**config.mk**
```make
export PLATFORM = asap7
export DESIGN_NAME = game_flow_controller
export DESIGN_NICKNAME = d
export VERILOG_FILES = /design/src/rtl/game_flow_controller.sv
export SDC_FILE = /design/constraint.sdc
export NUM_CORES = 1
export LEC_CHECK = 0
export BUFFER_PORTS_ARGS = -buffer_cell BUFx2_ASAP7_75t_R
export CORE_ASPECT_RATIO = 0.7
export CORE_MARGIN = 3
export CORE_UTILIZATION = 55
export CORNER = WC
export DETAILED_ROUTE_END_ITERATION = 10
export PLACE_DENSITY = 0.75
export SYNTH_ARGS = -nofsm -noshare
export SYNTH_HDL_FRONTEND = slang
export SYNTH_SLANG_ARGS = --single-unit
```
**constraint.sdc**
```tcl
# times in ps, capacitances in fF
create_clock -name clk -period 1100 [get_ports clk]
set_input_delay 220 -clock clk [delete_from_list [all_inputs] [get_ports clk]]
set_output_delay 220 -clock clk [all_outputs]
set_load 5 [all_outputs]
```
**src/rtl/game_flow_controller.sv**
```systemverilog
// Game flow FSM: start screen, level reset pulse, play/pause, life loss with serve delay,
// level progression and win/lose screens. All outputs decode from registered state.
module game_flow_controller #(
  parameter  int NUM_LIVES    = 3,
  parameter  int NUM_LEVELS   = 4,
  parameter  int BRICK_W      = 5,
  parameter  int RESET_CYCLES = 4,
  parameter  int SERVE_DELAY  = 50000000,
  localparam int LW           = $clog2(NUM_LIVES + 1),
  localparam int VW           = (NUM_LEVELS > 2) ? $clog2(NUM_LEVELS) : 1
) (
  input  logic               clk,
  input  logic               resetn,
  input  logic               ball_lost,
  input  logic [BRICK_W-1:0] bricks_remaining,
  input  logic               bricks_valid,
  input  logic               spacebar_pressed,
  input  logic               enter_pressed,
  input  logic               pause_pressed,
  input  logic               startscreen_done,
  output logic [2:0]         state_code,
  output logic               show_start_screen,
  output logic               game_over,
  output logic               game_won,
  output logic               paused,
  output logic               game_reset,
  output logic               clear_trigger,
  output logic               serve_reset,
  output logic [LW-1:0]      lives,
  output logic [VW-1:0]      level
);

  localparam logic [2:0] S_START   = 3'd0;
  localparam logic [2:0] S_PLAYING = 3'd1;
  localparam logic [2:0] S_PAUSED  = 3'd2;
  localparam logic [2:0] S_LOST    = 3'd3;
  localparam logic [2:0] S_CLEAR   = 3'd4;
  localparam logic [2:0] S_OVER    = 3'd5;
  localparam logic [2:0] S_WON     = 3'd6;
  localparam logic [2:0] S_RESET   = 3'd7;

  localparam int CW_R = $clog2(RESET_CYCLES);
  localparam int CW_S = $clog2(SERVE_DELAY);
  localparam int CW   = (CW_R > CW_S) ? ((CW_R > 1) ? CW_R : 1) : ((CW_S > 1) ? CW_S : 1);

  localparam logic [CW-1:0] RESET_LAST = CW'(RESET_CYCLES - 1);
  localparam logic [CW-1:0] SERVE_LAST = CW'(SERVE_DELAY - 1);
  localparam logic [LW-1:0] LIVES_INIT = LW'(NUM_LIVES);
  localparam logic [VW-1:0] LEVEL_LAST = VW'(NUM_LEVELS - 1);

  logic [2:0]    state_q, state_d;
  logic [LW-1:0] lives_q, lives_d;
  logic [VW-1:0] level_q, level_d;
  logic [CW-1:0] cnt_q, cnt_d;

  // Counter only advances while staying in a timed state, so every entry starts from zero.
  always_comb begin
    state_d = state_q;
    lives_d = lives_q;
    level_d = level_q;
    cnt_d   = '0;
    case (state_q)
      S_START: begin
        if (startscreen_done && enter_pressed) begin
          state_d = S_RESET;
          lives_d = LIVES_INIT;
          level_d = '0;
        end
      end
      S_RESET: begin
        if (cnt_q == RESET_LAST) state_d = S_PLAYING;
        else                     cnt_d   = cnt_q + 1'b1;
      end
      S_PLAYING: begin
        if (ball_lost) begin
          if (lives_q <= LW'(1)) begin
            lives_d = '0;
            state_d = S_OVER;
          end else begin
            lives_d = lives_q - 1'b1;
            state_d = S_LOST;
          end
        end else if (bricks_valid && (bricks_remaining == '0)) begin
          if (level_q >= LEVEL_LAST) begin
            state_d = S_WON;
          end else begin
            level_d = level_q + 1'b1;
            state_d = S_CLEAR;
          end
        end else if (pause_pressed) begin
          state_d = S_PAUSED;
        end
      end
      S_PAUSED: begin
        if (pause_pressed) state_d = S_PLAYING;
      end
      S_LOST: begin
        if (cnt_q == SERVE_LAST) state_d = S_PLAYING;
        else                     cnt_d   = cnt_q + 1'b1;
      end
      S_CLEAR: begin
        if (spacebar_pressed) state_d = S_RESET;
      end
      S_OVER, S_WON: begin
        if (spacebar_pressed) begin
          state_d = S_RESET;
          lives_d = LIVES_INIT;
          level_d = '0;
        end
      end
      default: begin
        state_d = S_START;
        lives_d = LIVES_INIT;
        level_d = '0;
      end
    endcase
  end

  always_ff @(posedge clk or negedge resetn) begin
    if (!resetn) begin
      state_q <= S_START;
      lives_q <= LIVES_INIT;
      level_q <= '0;
      cnt_q   <= '0;
    end else begin
      state_q <= state_d;
      lives_q <= lives_d;
      level_q <= level_d;
      cnt_q   <= cnt_d;
    end
  end

  assign state_code        = state_q;
  assign show_start_screen = (state_q == S_START);
  assign game_over         = (state_q == S_OVER);
  assign game_won          = (state_q == S_WON);
  assign paused            = (state_q == S_PAUSED);
  assign game_reset        = (state_q == S_RESET);
  assign clear_trigger     = (state_q == S_RESET) && (cnt_q == '0);
  assign serve_reset       = (state_q == S_LOST) && (cnt_q == '0);
  assign lives             = lives_q;
  assign level             = level_q;

endmodule

```
==> results.txt, run 1 <==
- Of the total power, the share spent switching nets is 0.464.
- Reg clk slew, reported paths: between 40 and 50 ps
- Setup slack at placement: 472 ps
- Overall power consumption after layout is estimated at 0.0911 mW.
* DIE AREA: about 180 um^2
* Chip width: 14.6 um
- At the end of the flow the core is filled with cells to 0.675.
- For this design the ratio of total power to cell area is 2770 mW/mm^2.
- Amount of wire on M3 after detailed routing: 270 um
- Final weighted congestion in routability-driven placement: 0.536
- The analysis attributes to cell leakage a power of 351 nW.
- The path with the worst hold slack has its endpoint at lives[1].
* Ratio of final minimum period to clock period: 0.654
* Length in cells of the worst reg-to-reg path: 5
- The number of antenna diodes in the final layout is 0.
- Using the TritonRoute via totals, the vias-per-cell ratio works out to ~7.3.
- Path class of the lowest-slack min-delay path: reg -> reg
- After synthesis the cells add up to roughly 29 um^2.
- RSZ-0062 raised after global routing: false
- Total track usage: 0.0416
- The routed layout has 2,162 vias.
- In the synthesized netlist, the number of instances is 201.
- In this run the number of H-tree levels came out at 2.
- The number of clock buffers added by TritonCTS is 5.
* Required time of the critical path: ~900 ps
- Cell internal pwr: 0.0484 mW
* Worst hold stages: 1
- Setup violations remaining at the end of the flow were counted as 0.
- Critical path start-end classification: reg -> out
- The final max-slew violation count is 0.
- Relative to the synthesized area, the layout overhead comes to 14.1%.
- Pre-antenna DRT Iters: 3
- Worst-path fanout max: 7
- M4 Wirelength: 71 um
- Hold Violations, Final: 0
- Post-detail-place hpwl: 461 um
- Once routing completed, OpenROAD measured the worst setup slack at roughly 380 ps.
- In the synthesized netlist the async set-or-reset flop fraction comes to 1.00.
* Per-instance average area after synthesis: between 0.1 and 0.15 um^2
* Switching component of the power: 0.0423 mW
- The flow ran to the end, and the final reports show no timing, DRC or antenna violations.
- Of the total power, the clock network draws 0.167.
* Die Y-Extent: 12.1 um
- TritonCTS built the clock tree.
* Share of layout cells above drive strength 1: 0.281
- Number of nets in the layout: 269
* Sequential share of the synthesized area: 0.434
- The clock reaches the later pin of the worst-skew pair after between 70 and 80 ps.
- Library cell used as clock root buffer: BUFx2
- In this run the critical register-to-register path is launched from cnt_q[1].
- FF-to-FF End: cnt_q[14]
- Wirelength per Cell: a little over 2 um
* Portion of total power attributed to combinational logic: 0.517
- Actual slew at the worst max-slew pin: between 200 and 250 ps
* Input/output buffers: 26
- Highest attainable clock frequency: 1390 MHz
- Synth warn: 1
* Critical Path Source Type: register
- Total Negative Setup Slacks: 0 ps
- In this run the register-to-register setup slack is around 550 ps.
- Data arrival, critical path: 499 ps
- Gates resized, CTS repair: 0
* Initial core utilization: 0.592
- Post-CTS setup buffers: 0
* Buffers from clock root to sink, at most: 2
- After floorplanning, the core was divided into 21 placement rows.
- Most area-consuming cells after synthesis: DFFASRHQNx1 43%, AND3x1 8.5%, NAND2x1 5.2%
- Number of distinct standard cells referenced by the synthesized netlist: 36
- DR DRC count: 0
- In the synthesized netlist the dominant register cell turns out to be DFFASRHQNx1.
- Pin placement for this block handled 27 I/O pins.
- In this run the most critical hold path is launched from lives[1].
- In the final routing, the length of wire on M2 measures 219 um.
- Max Cap Viol: 0
- The first global-routing pass estimated 958 um of wire.
- Number of hold buffers added after CTS: 0
* Total global routing overflow: 0
- Worst max-slew margin expressed relative to the limit: 0.306
- The clock drives 33 sinks.
* Number of global-route vias before repair: 1,886
* Pin count of the biggest net entering global routing: 34
- CORE AREA: roughly 49 um^2
- Part of the power in registers: 0.317
- For the final database, setup skew stands at between 6 and 7 ps.
- Synthesis-stage register bit count: 33
- VDD sags by at most 1.61 mV.
* Fraction of post-synthesis cell area in the top cell type by area: 0.434
- The final layout contains routed wiring with a total length of 599 um.
* Initial drt markers: 95
- Post-synthesis cell type with the largest combined area: DFFASRHQNx1
* Final worst hold slack: slightly below 90 ps
- Counting the fill cells in the layout gives 281.
- Min cycle time layout: roughly 720 ps
- Once detail routing completed, the nets flagged for antenna violations numbered 0.
- The worst setup path is captured at an output port.
-- synthesized netlist by cell type (all sizes together), types with 3 or more instances --
master / count
DFFASRHQN: 33
AND3: 28
NAND2: 17
OR3: 15
INV: 13
OR4: 13
AND2: 12
BUF: 10
AND4: 8
OAI21: 8
OR2: 7
XOR2: 6
AND5: 5
NOR2: 5
AO21: 4
AOI21: 3
-- flip-flops by register name (all words and copies together), names as in the netlist --
name and flops:
cnt_q 26, level 2, state_code 3, lives 2
-- worst max path at each step --
stage	startpoint	to	slack [ps]	cells after the start
finish	cnt_q[5]	serve_reset	381	6
global route	cnt_q[5]	clear_trigger	363	6
CTS	cnt_q[5]	serve_reset	380	6
detailed placement	cnt_q[5]	serve_reset	472	6
global placement	cnt_q[5]	serve_reset	476	6
floorplan	cnt_q[5]	clear_trigger	512	5
-- cells by family after synthesis --
| group | synth area share |
|---|---|
| flip-flops | 0.434 |
| XOR/XNOR | 0.0334 |
| AND/OR/NAND/NOR | 0.364 |
| AO/OA/AOI/OAI | 0.105 |
| adder cells (fa/ha/maj) | 0.00456 |
| buffers and inverters | 0.0572 |
| other | 0.00152 |
-- routing by layer --
layer | up-vias | track usage | part of all wire
M3 | 172 | 0.0718 | 0.45
M4 | 36 | 0.0159 | 0.12
M7 | - | 0 | 0
M6 | 0 | 0 | 0
M5 | 0 | 0.0172 | 0.062
M2 | 1156 | 0.0992 | 0.37
M1 | 798 | - | -
-- power groups by stage --
stage	Clock [mW]	Sequential, mW	Combinational (mW)
2_1_floorplan	0	0.0255	0.0463
3_3_place_gp	0	0.0292	0.0469
3_5_place_dp	0	0.0294	0.0471
4_1_cts	0.0153	0.0288	0.0473
5_1_grt	0.0162	0.0293	0.0495
6_report	0.0152	0.0288	0.0471
-- worst max-delay path, cell delays in order, from the launching register on --
cell,delay (ps)
DFFASRHQNx1,128
AND4x1,55
AND5x1,62
AND3x1,37
AND5x1,66
AND2x2,34
BUFx2,41
-- stage by stage --
step	std cells	cell area, um^2
detailed placement	291	32.3
floorplan	233	30.2
CTS	298	32.9
global route	298	32.9
global placement	291	32.3
finish	298	32.9
-- final cells by class --
class                           instances  area [um^2]  share of cell area
Tie cell                               33         1.44              0.0439
Sequential cell                        33         12.5               0.381
Clock buffer                            7        0.612              0.0186
Tap cell                               42         1.22              0.0373
Inverter                               13        0.583              0.0177
Multi-Input combinational cell        144         14.6               0.444
Timing Repair Buffer                   26         1.90              0.0577
-- placed cells by master, fill, tap and decap left out, types with 5 or more instances in the layout --
master / count
DFFASRHQNx1: 33
OR2x2: 6
AND5x1: 5
OR4x1: 11
TIEHIx1: 33
XOR2x2: 6
OR3x1: 14
AND2x2: 11
NAND2x1: 17
BUFx2: 32
AND4x1: 8
AND3x1: 28
INVx1: 12
OAI21x1: 8
NOR2x1: 5
No activity file was read; power rests on OpenSTA's default activity.
==> run 2, diff against run 1 <==
- ABC_AREA: not set -> 1
- PLACE_DENSITY: 0.75 -> 0.73
- clock period: 1100 -> 750 ps (I/O delays scaled with it)
==> run 2 against run 1 <==
Compared with the run above: cell area increased by 29%; sequential power increased by 47%; global-route usage increased by 0.12 points; die area increased by 16%; clock power increased by 61%; critical path depth decreased by 1; flip-flop and latch count unchanged; count of clock-buffer cells in the layout unchanged; cell count increased by 37%; clock skew increased by 1.2 ps; sequential share of layout area decreased by 8.5 points; non-clock buffer count increased by 1; highest routed layer unchanged.
==> results.txt, run 2 <==
- Reg clk slew, reported paths: 50 ps (+6 ps)
* Pre-antenna DRT Iters: 3 (unchanged)
- Total global routing overflow: 0 (unchanged)
- Capturing element type of the critical path: output port
* Per-instance average area after synthesis: 0.126 um^2 (-12%)
- Worst-path fanout max: 16 (+9)
* Number of distinct standard cells referenced by the synthesized netlist: 31 (-14%)
* Ratio of final minimum period to clock period: 0.836
* Via-per-instance ratio: 6.26 (-14%)
* Total track usage: 0.0428 (+0.00122)
- The flow ran to the end, and the final reports show no timing, DRC or antenna violations.
- Hold Violations, Final: 0 (unchanged)
* Synthesis-stage register bit count: 33 (unchanged)
- DFFASRHQNx1 takes more of the synthesized area than any other cell.
- Post-detail-place hpwl: 581 um (+26%)
* Most frequent cell after synthesis: NAND2x1
* Actual slew at the worst max-slew pin: 198 ps (-24.5 ps)
* Most used flip-flop cell after synthesis: DFFASRHQNx1
* Synth warn: 1 (unchanged)
- For this run, the top clock speed supported by timing is between 1500 and 2000 MHz.
- Biggest register: cnt_q
- Count of pins over their slew limit: 0 (unchanged)
* Input/output buffers: 26 (unchanged)
- The area share of the largest cell type after synthesis is 0.332 (-0.102).
- Setup repair after global routing left no endpoint under its margin.
- The detailed-route wire length per cell is 1.73 um (-14%).
- Required time of the critical path: 600 ps (-280 ps)
- The via count of the first global-routing pass is 2,318 (+23%).
* Path class of the lowest-slack min-delay path: in -> async
- Critical Path Source Type: register
- FF-to-FF End: cnt_q[15]
- The maximum count of clock buffers along a single path was 2 (unchanged).
- Post-synthesis instance area: 37.6 um^2 (+31%)
- The layout cell share with drive strength beyond 1 was 0.265 (-0.0166).
- Count of antenna-violating nets left after detailed routing: 0 (unchanged)
- Library cell used as clock root buffer: BUFx2
- The die area came to 205 um^2 (+16%).
- Number of endpoints failing setup at the final stage: 0 (unchanged)
- LEAKAGE: 437 nW (+25%)
- The pin count of the biggest net entering global routing came to 18 (-47%).
* Leading cell types in the layout, fill and taps excluded: 59 x NAND2x1, 42 x NOR2x1, 38 x INVx1
* Sequential share of the synthesized area: 0.332 (-0.102)
* Length in cells of the worst reg-to-reg path: 5 (unchanged)
- Synth cell count leaders: 59 x NAND2x1, 42 x NOR2x1, 38 x INVx1, 33 x DFFASRHQNx1
* Clk_skew: 7.32 ps (+1.20 ps)
- Ports: 27 (unchanged)
* Total number of vias: 2,547 (+18%)
- Final worst hold slack: 79.5 ps (-7.99 ps)
- Die Y-Extent: 12.9 um (+7.2%)
- Subtracting the final worst setup slack from the clock period gives 627 ps.
* Initial drt markers: 54 (-43%)
* Initial core utilization: 0.591 (about the same)
- The number of clock buffers inserted by TritonCTS is 5 (unchanged).
- Post-route setup slack: 123 ps (-257 ps)
- Antenna cells: 0 (unchanged)
- The H-tree depth is 2 (unchanged).
- Number of hold buffers added after CTS: 0 (unchanged)
* Most common cell after layout, fill and taps aside: NAND2x1
* Clock network latency to the later pin of the worst-skew pair: 78 ps (+4 ps)
* Area growth from synthesis to layout: 12.4%
* Max Cap Viol: 0 (unchanged)
- FILL cells: 381 (+36%)
* Critical path start-end classification: reg -> out
* First-pass GRT wire length: 1.12 mm (+17%)
* Overall Power: 0.174 mW (+91%)
- The share of flip-flops with an asynchronous set or reset came to 1.00 (unchanged).
- The flip-flop count of the largest register after layout came to 26 (unchanged).
- The width of the die was 15.9 um (+8.5%).
- Flop-to-flop setup slack: 256 ps (-290 ps)
- The normalized max-slew margin came to 0.383 (+0.0767).
- The worst register-to-register path begins at state_code[0].
* Gates resized, CTS repair: 0 (unchanged)
* Setup slack at placement: 217 ps (-255 ps)
* Final weighted congestion in routability-driven placement: 0.535 (-0.15%)
- The number of DRC violations after detailed routing came to 0 (unchanged).
- The signal arrival time at the worst endpoint is 477 ps (-23 ps).
- Pwr Density: 4120 mW/mm^2 (+49%)
* Most area-consuming cells after synthesis: DFFASRHQNx1 33%, NAND2x1 14%, NOR2x1 9.8%
- The area of the core is 63.7 um^2 (+31%).
* CTS tree: done
- Total Negative Setup Slacks: 0 ps (unchanged)
* Worst voltage drop across the vdd grid: 2.21 mV (+37%)
- The total number of clock tree sinks came to 33 (unchanged).
- The number of standard cells after synthesis is 298 (+48%).
- The post-layout net count came to 371 (+38%).
- The total routed wirelength was 706 um (+18%).
- Post-CTS setup buffers: 0 (unchanged)
- The number of rows created at floorplan came to 24 (+14%).
run 2: changes by cell type after synthesis, moves of 9 or more:
cell,previous run,this run
NAND2x1,17,59
AND3x1,28,16
OR4x1,11,1
NOR2x1,5,42
AND2x2,11,20
OR3x1,14,5
INVx1,12,38
OAI21x1,8,20
run 2: cell type report:
type / instances / area (um^2) / area share
clock inverters: 1 / 0.0729 / 0.00172
well taps: 48 / 1.40 / 0.0331
multi-input cells: 214 / 22.2 / 0.526
clock buffers: 7 / 0.612 / 0.0145
inverters: 44 / 2.04 / 0.0483
repair buffers: 27 / 1.97 / 0.0465
tie cells: 33 / 1.44 / 0.0341
flip-flops and latches: 33 / 12.5 / 0.296
run 2: logic make-up (layout without fill, tap and decap cells):
| logic type | after synthesis | in the layout | share of synthesized area |
|---|---|---|---|
| other cells | 1 | 33 | 0.00116 |
| simple gates | 181 | 181 | 0.488 |
| buf+inv | 50 | 79 | 0.0755 |
| xor+xnor | 3 | 3 | 0.0128 |
| flops | 33 | 33 | 0.332 |
| compound gates | 30 | 30 | 0.0902 |
run 2: stage by stage:
stage               instance area [um^2]  utilization  std cells
detailed placement                  41.6        0.653        399
global placement                    41.6        0.653        399
CTS                                 42.3        0.664        407
finish                              42.3        0.664        407
global route                        42.3        0.664        407
floorplan                           39.0            -        330
run 2: how the worst max path moves through the flow:
| stage | to | cells after the start | slack [ps] | start |
|---|---|---|---|---|
| after global placement | serve_reset | 5 | 219 | state_code[0] |
| after floorplan | clear_trigger | 5 | 301 | cnt_q[8] |
| after CTS | serve_reset | 5 | 121 | state_code[0] |
| after detailed placement | serve_reset | 5 | 217 | state_code[0] |
| final | serve_reset | 5 | 123 | state_code[0] |
| after global routing | serve_reset | 5 | 102 | state_code[0] |
run 2: routing by layer:
metal  global-route usage  vias to the layer above  wire length [um]
M7                      0                        -                 0
M6                      0                        0                 0
M5                 0.0181                        0                41
M4                 0.0160                       28                67
M3                 0.0744                      129               304
M2                  0.101                     1390               292
M1                      -                     1000                 -
run 2: worst max-delay path, stage by stage, from the launching register on:
cell and delay [ps]:
DFFASRHQNx1 135, NOR2x1 109, AND2x2 67, INVx1 23, NOR2x1 19, BUFx2 44
run 2: report_power, final:
part           leakage (nW)  total [mW]  switching (mW)  internal (mW)
registers              63.5      0.0423         0.00787         0.0344
clock network          10.0      0.0244          0.0142         0.0103
logic                   363       0.108          0.0704         0.0368
total                   437       0.174          0.0924         0.0815
==> run 3, diff against run 2 <==
- CORE_UTILIZATION: 55 -> 54
- PLACE_DENSITY: 0.73 -> 0.75
- clock period: 750 -> 535 ps (I/O delays scaled with it)
==> run 3 against run 2 <==
Compared with the run above: register-to-register slack got worse by 180 ps; core utilization rose by 3.0 points; die area rose by 1.1%; global-route usage fell by 0.24 points; non-clock buffer count rose by 34; cell count rose by 8.4%; sequential power rose by 39%; worst hold slack got worse by 31 ps; highest routed layer unchanged; combinational power rose by 41%; worst setup slack got worse by 110 ps; power rose by 39%.
==> results.txt, run 3 (synthesized netlist as in run 2, its figures left out) <==
- The weighted congestion reported at the end of routability-driven placement came to 0.547 (+2.3%).
- The final hold violation count came to 0 (unchanged).
- Biggest register: cnt_q
- Number of endpoints failing setup at the final stage: 0 (unchanged)
- The all-layer global routing usage came to 0.0404 (-0.00241).
- The standby leakage power is 489 nW (+12%).
- First-pass GRT wire length: 1.09 mm (-2.2%)
* Pin count of the biggest net entering global routing: 25 (+7)
- Total global routing overflow: 0 (unchanged)
- Clk_skew: 7.01 ps (-0.307 ps)
- The chip height came to 13.0 um (+0.49%).
- Required time of the critical path: 428 ps (-172 ps)
* Initial drt markers: 58 (+7.4%)
- The number of buffers inserted for hold repair after clock tree synthesis came to 0 (unchanged).
- Share of power burned in the clock network: 0.127 (-0.013)
* Total Negative Setup Slacks: 0 ps (unchanged)
* Number of global-route vias before repair: 2,247 (-3.1%)
- Worst voltage drop across the vdd grid: 2.36 mV (+6.9%)
- Worst-path cell with the longest stage delay: DFFASRHQNx1
- Initial core utilization: 0.585 (-0.00643)
- The post-CTS clock slew at the launch and capture registers of the worst setup and hold paths was 48 ps (-2 ps).
- Overall Power: 0.242 mW (+39%)
- The layout cell share with drive strength beyond 1 came to 0.328 (+0.0636).
- Area growth from synthesis to layout: 18.8%
* Number of buffers inserted during clock tree synthesis: 5 (unchanged)
* Wirelength per Cell: 1.66 um (-4.4%)
- The total half-perimeter wirelength after legalization and detailed placement is 578 um (-0.53%).
- Switching part of the total: 0.533 (+0.00273)
- Pre-antenna DRT Iters: 3 (unchanged)
- Max reg flops: 26 (unchanged)
- Cell family contributing the most delay on the critical path: simple AND/OR/NAND/NOR gates
- Run status: complete, no violations
- Library cell used as clock root buffer: BUFx2
* Via-per-instance ratio: 6.12 (-2.2%)
* DR DRC count: 0 (unchanged)
- CORE AREA: 64.4 um^2 (+1.1%)
- The clock period could shrink to 517 ps.
- The max-cap violation count is 0 (unchanged).
- The buffers plus inverters on the worst setup path is 1 (-1).
* Most common cell after layout, fill and taps aside: BUFx2
* Total clock sinks: 33 (unchanged)
- Ratio of final minimum period to clock period: 0.967
* Antenna cells: 0 (unchanged)
- The maximum count of clock buffers along a single path was 2 (unchanged).
- The largest driver fanout on the critical path is 5 (-11).
- Post-route setup slack: 17.8 ps (-105 ps)
* Rows: 24 (unchanged)
* Data arrival, critical path: 410 ps (-67 ps)
* Path class of the lowest-slack min-delay path: in -> async
* Cell internal pwr: 0.113 mW (+38%)
- The normalized max-slew margin is 0.444 (+0.0612).
* Critical Path Source Type: register
* Chip width: 16.0 um (+0.57%)
* Switching component of the power: 0.129 mW (+40%)
- The startpoint identified for the worst register-to-register timing path is cnt_q[7].
- H-tree levels: 2 (unchanged)
- Longest individual stage delay on the worst path: 136 ps (about the same)
- TritonCTS built the clock tree.
- Crit path cell chain: AND2x2 -> NAND2x2 -> OR4x1 -> NOR2x1 -> BUFx3
- Portion of total power attributed to combinational logic: 0.629 (+0.012)
* RSZ-0062 raised after global routing: false
- The total routed wirelength is 731 um (+3.5%).
- The setup slack on the worst flop-to-flop path came to 76 ps (-180 ps).
- Critical path start-end classification: reg -> out
* Ports: 27 (unchanged)
* Count of antenna-violating nets left after detailed routing: 0 (unchanged)
- The relative contribution of sequential cells to total power is 0.244 (about the same).
- The setup slack after placement was 91.4 ps (-125 ps).
- Length in cells of the worst reg-to-reg path: 9 (+4)
- In the layout the commonest cells are 66 x BUFx2, 59 x NAND2x1, 42 x NOR2x1.
* Input/output buffers: 26 (unchanged)
- The endpoint identified for the worst register-to-register timing path is cnt_q[15].
- The measured slew at the worst slew-check pin was 178 ps (-19.6 ps).
- The die area came to 207 um^2 (+1.1%).
- The total via count in the routed design was 2,699 (+6.0%).
- Count of pins over their slew limit: 0 (unchanged)
* Highest attainable clock frequency: between 1500 and 2000 MHz
- The post-layout net count came to 405 (+9.2%).
* Pwr Density: 5420 mW/mm^2 (+31%)
- Clock network latency to the later pin of the worst-skew pair: 77 ps (about the same)
- STA classifies the critical path endpoint as an output port.
==> run 3: changes by cell type in the layout (fill, tap and decap cells not counted) <==
cell,change
INVx4,+1
BUFx3,+2
BUFx8,-1
INVx3,-1
BUFx2,+33
==> run 3: per-stage QoR <==
step / instance area (um^2) / cells / util / hold WS, ps
final: 44.7 / 441 / 0.695 / 48.6
after CTS: 42.4 / 409 / 0.658 / 51.3
after floorplan: 39.0 / 330 / - / 64.2
after global placement: 41.8 / 401 / 0.649 / 87.4
after global routing: 44.7 / 441 / 0.695 / 51.3
after detailed placement: 41.8 / 401 / 0.649 / 87.8
==> run 3: what timing repair did <==
action                                  4_1_cts  5_1_grt
gates resized for setup                       0        2
endpoints found under the setup margin        0        2
setup buffers                                 0       32
==> run 3: power groups by stage <==
stage | clock network (mW) | registers (mW) | logic (mW)
2_1_floorplan | 0 | 0.0591 | 0.132
3_3_place_gp | 0 | 0.0600 | 0.152
3_5_place_dp | 0 | 0.0603 | 0.153
4_1_cts | 0.0309 | 0.0590 | 0.153
5_1_grt | 0.0326 | 0.0596 | 0.160
6_report | 0.0309 | 0.0590 | 0.152
==> run 3: routing by layer <==
metal | GRT usage | wire [um] | up-vias
M7 | 0 | 0 | -
M2 | 0.0968 | 295 | 1463
M6 | 0 | 0 | 0
M1 | - | - | 1068
M3 | 0.0692 | 324 | 143
M5 | 0.0154 | 38 | 0
M4 | 0.0159 | 72 | 25
==> run 3: worst reg2reg max path, stage delays in order (launching register included) <==
cell,delay (ps)
DFFASRHQNx1,125
BUFx2,54
INVx1,19
NOR2x1,17
NAND2x1,25
NOR2x1,20
NAND2x1,21
OAI21x1,22
NAND2x2,66
AND3x4,65
==> run 3: layout make-up <==
| class | count | area (um^2) |
|---|---|---|
| flip-flops and latches | 33 | 12.5 |
| multi-input cells | 214 | 22.2 |
| clock buffers | 7 | 0.510 |
| tie cells | 33 | 1.44 |
| repair buffers | 61 | 4.48 |
| fillers | 357 | 19.7 |
| clock inverters | 1 | 0.0875 |
| inverters | 44 | 2.04 |
| well taps | 48 | 1.40 |
==> run 3: how the worst max path moves through the flow <==
stage | startpoint | endpoint | slack (ps) | cells after the start
3_3_place_gp | cnt_q[21] | clear_trigger | 95 | 6
3_5_place_dp | cnt_q[7] | cnt_q[13] | 91 | 8
4_1_cts | cnt_q[25] | clear_trigger | 2 | 6
2_1_floorplan | state_code[0] | level[0] | 120 | 8
6_report | cnt_q[4] | clear_trigger | 18 | 5
5_1_grt | cnt_q[11] | clear_trigger | 0.5 | 6
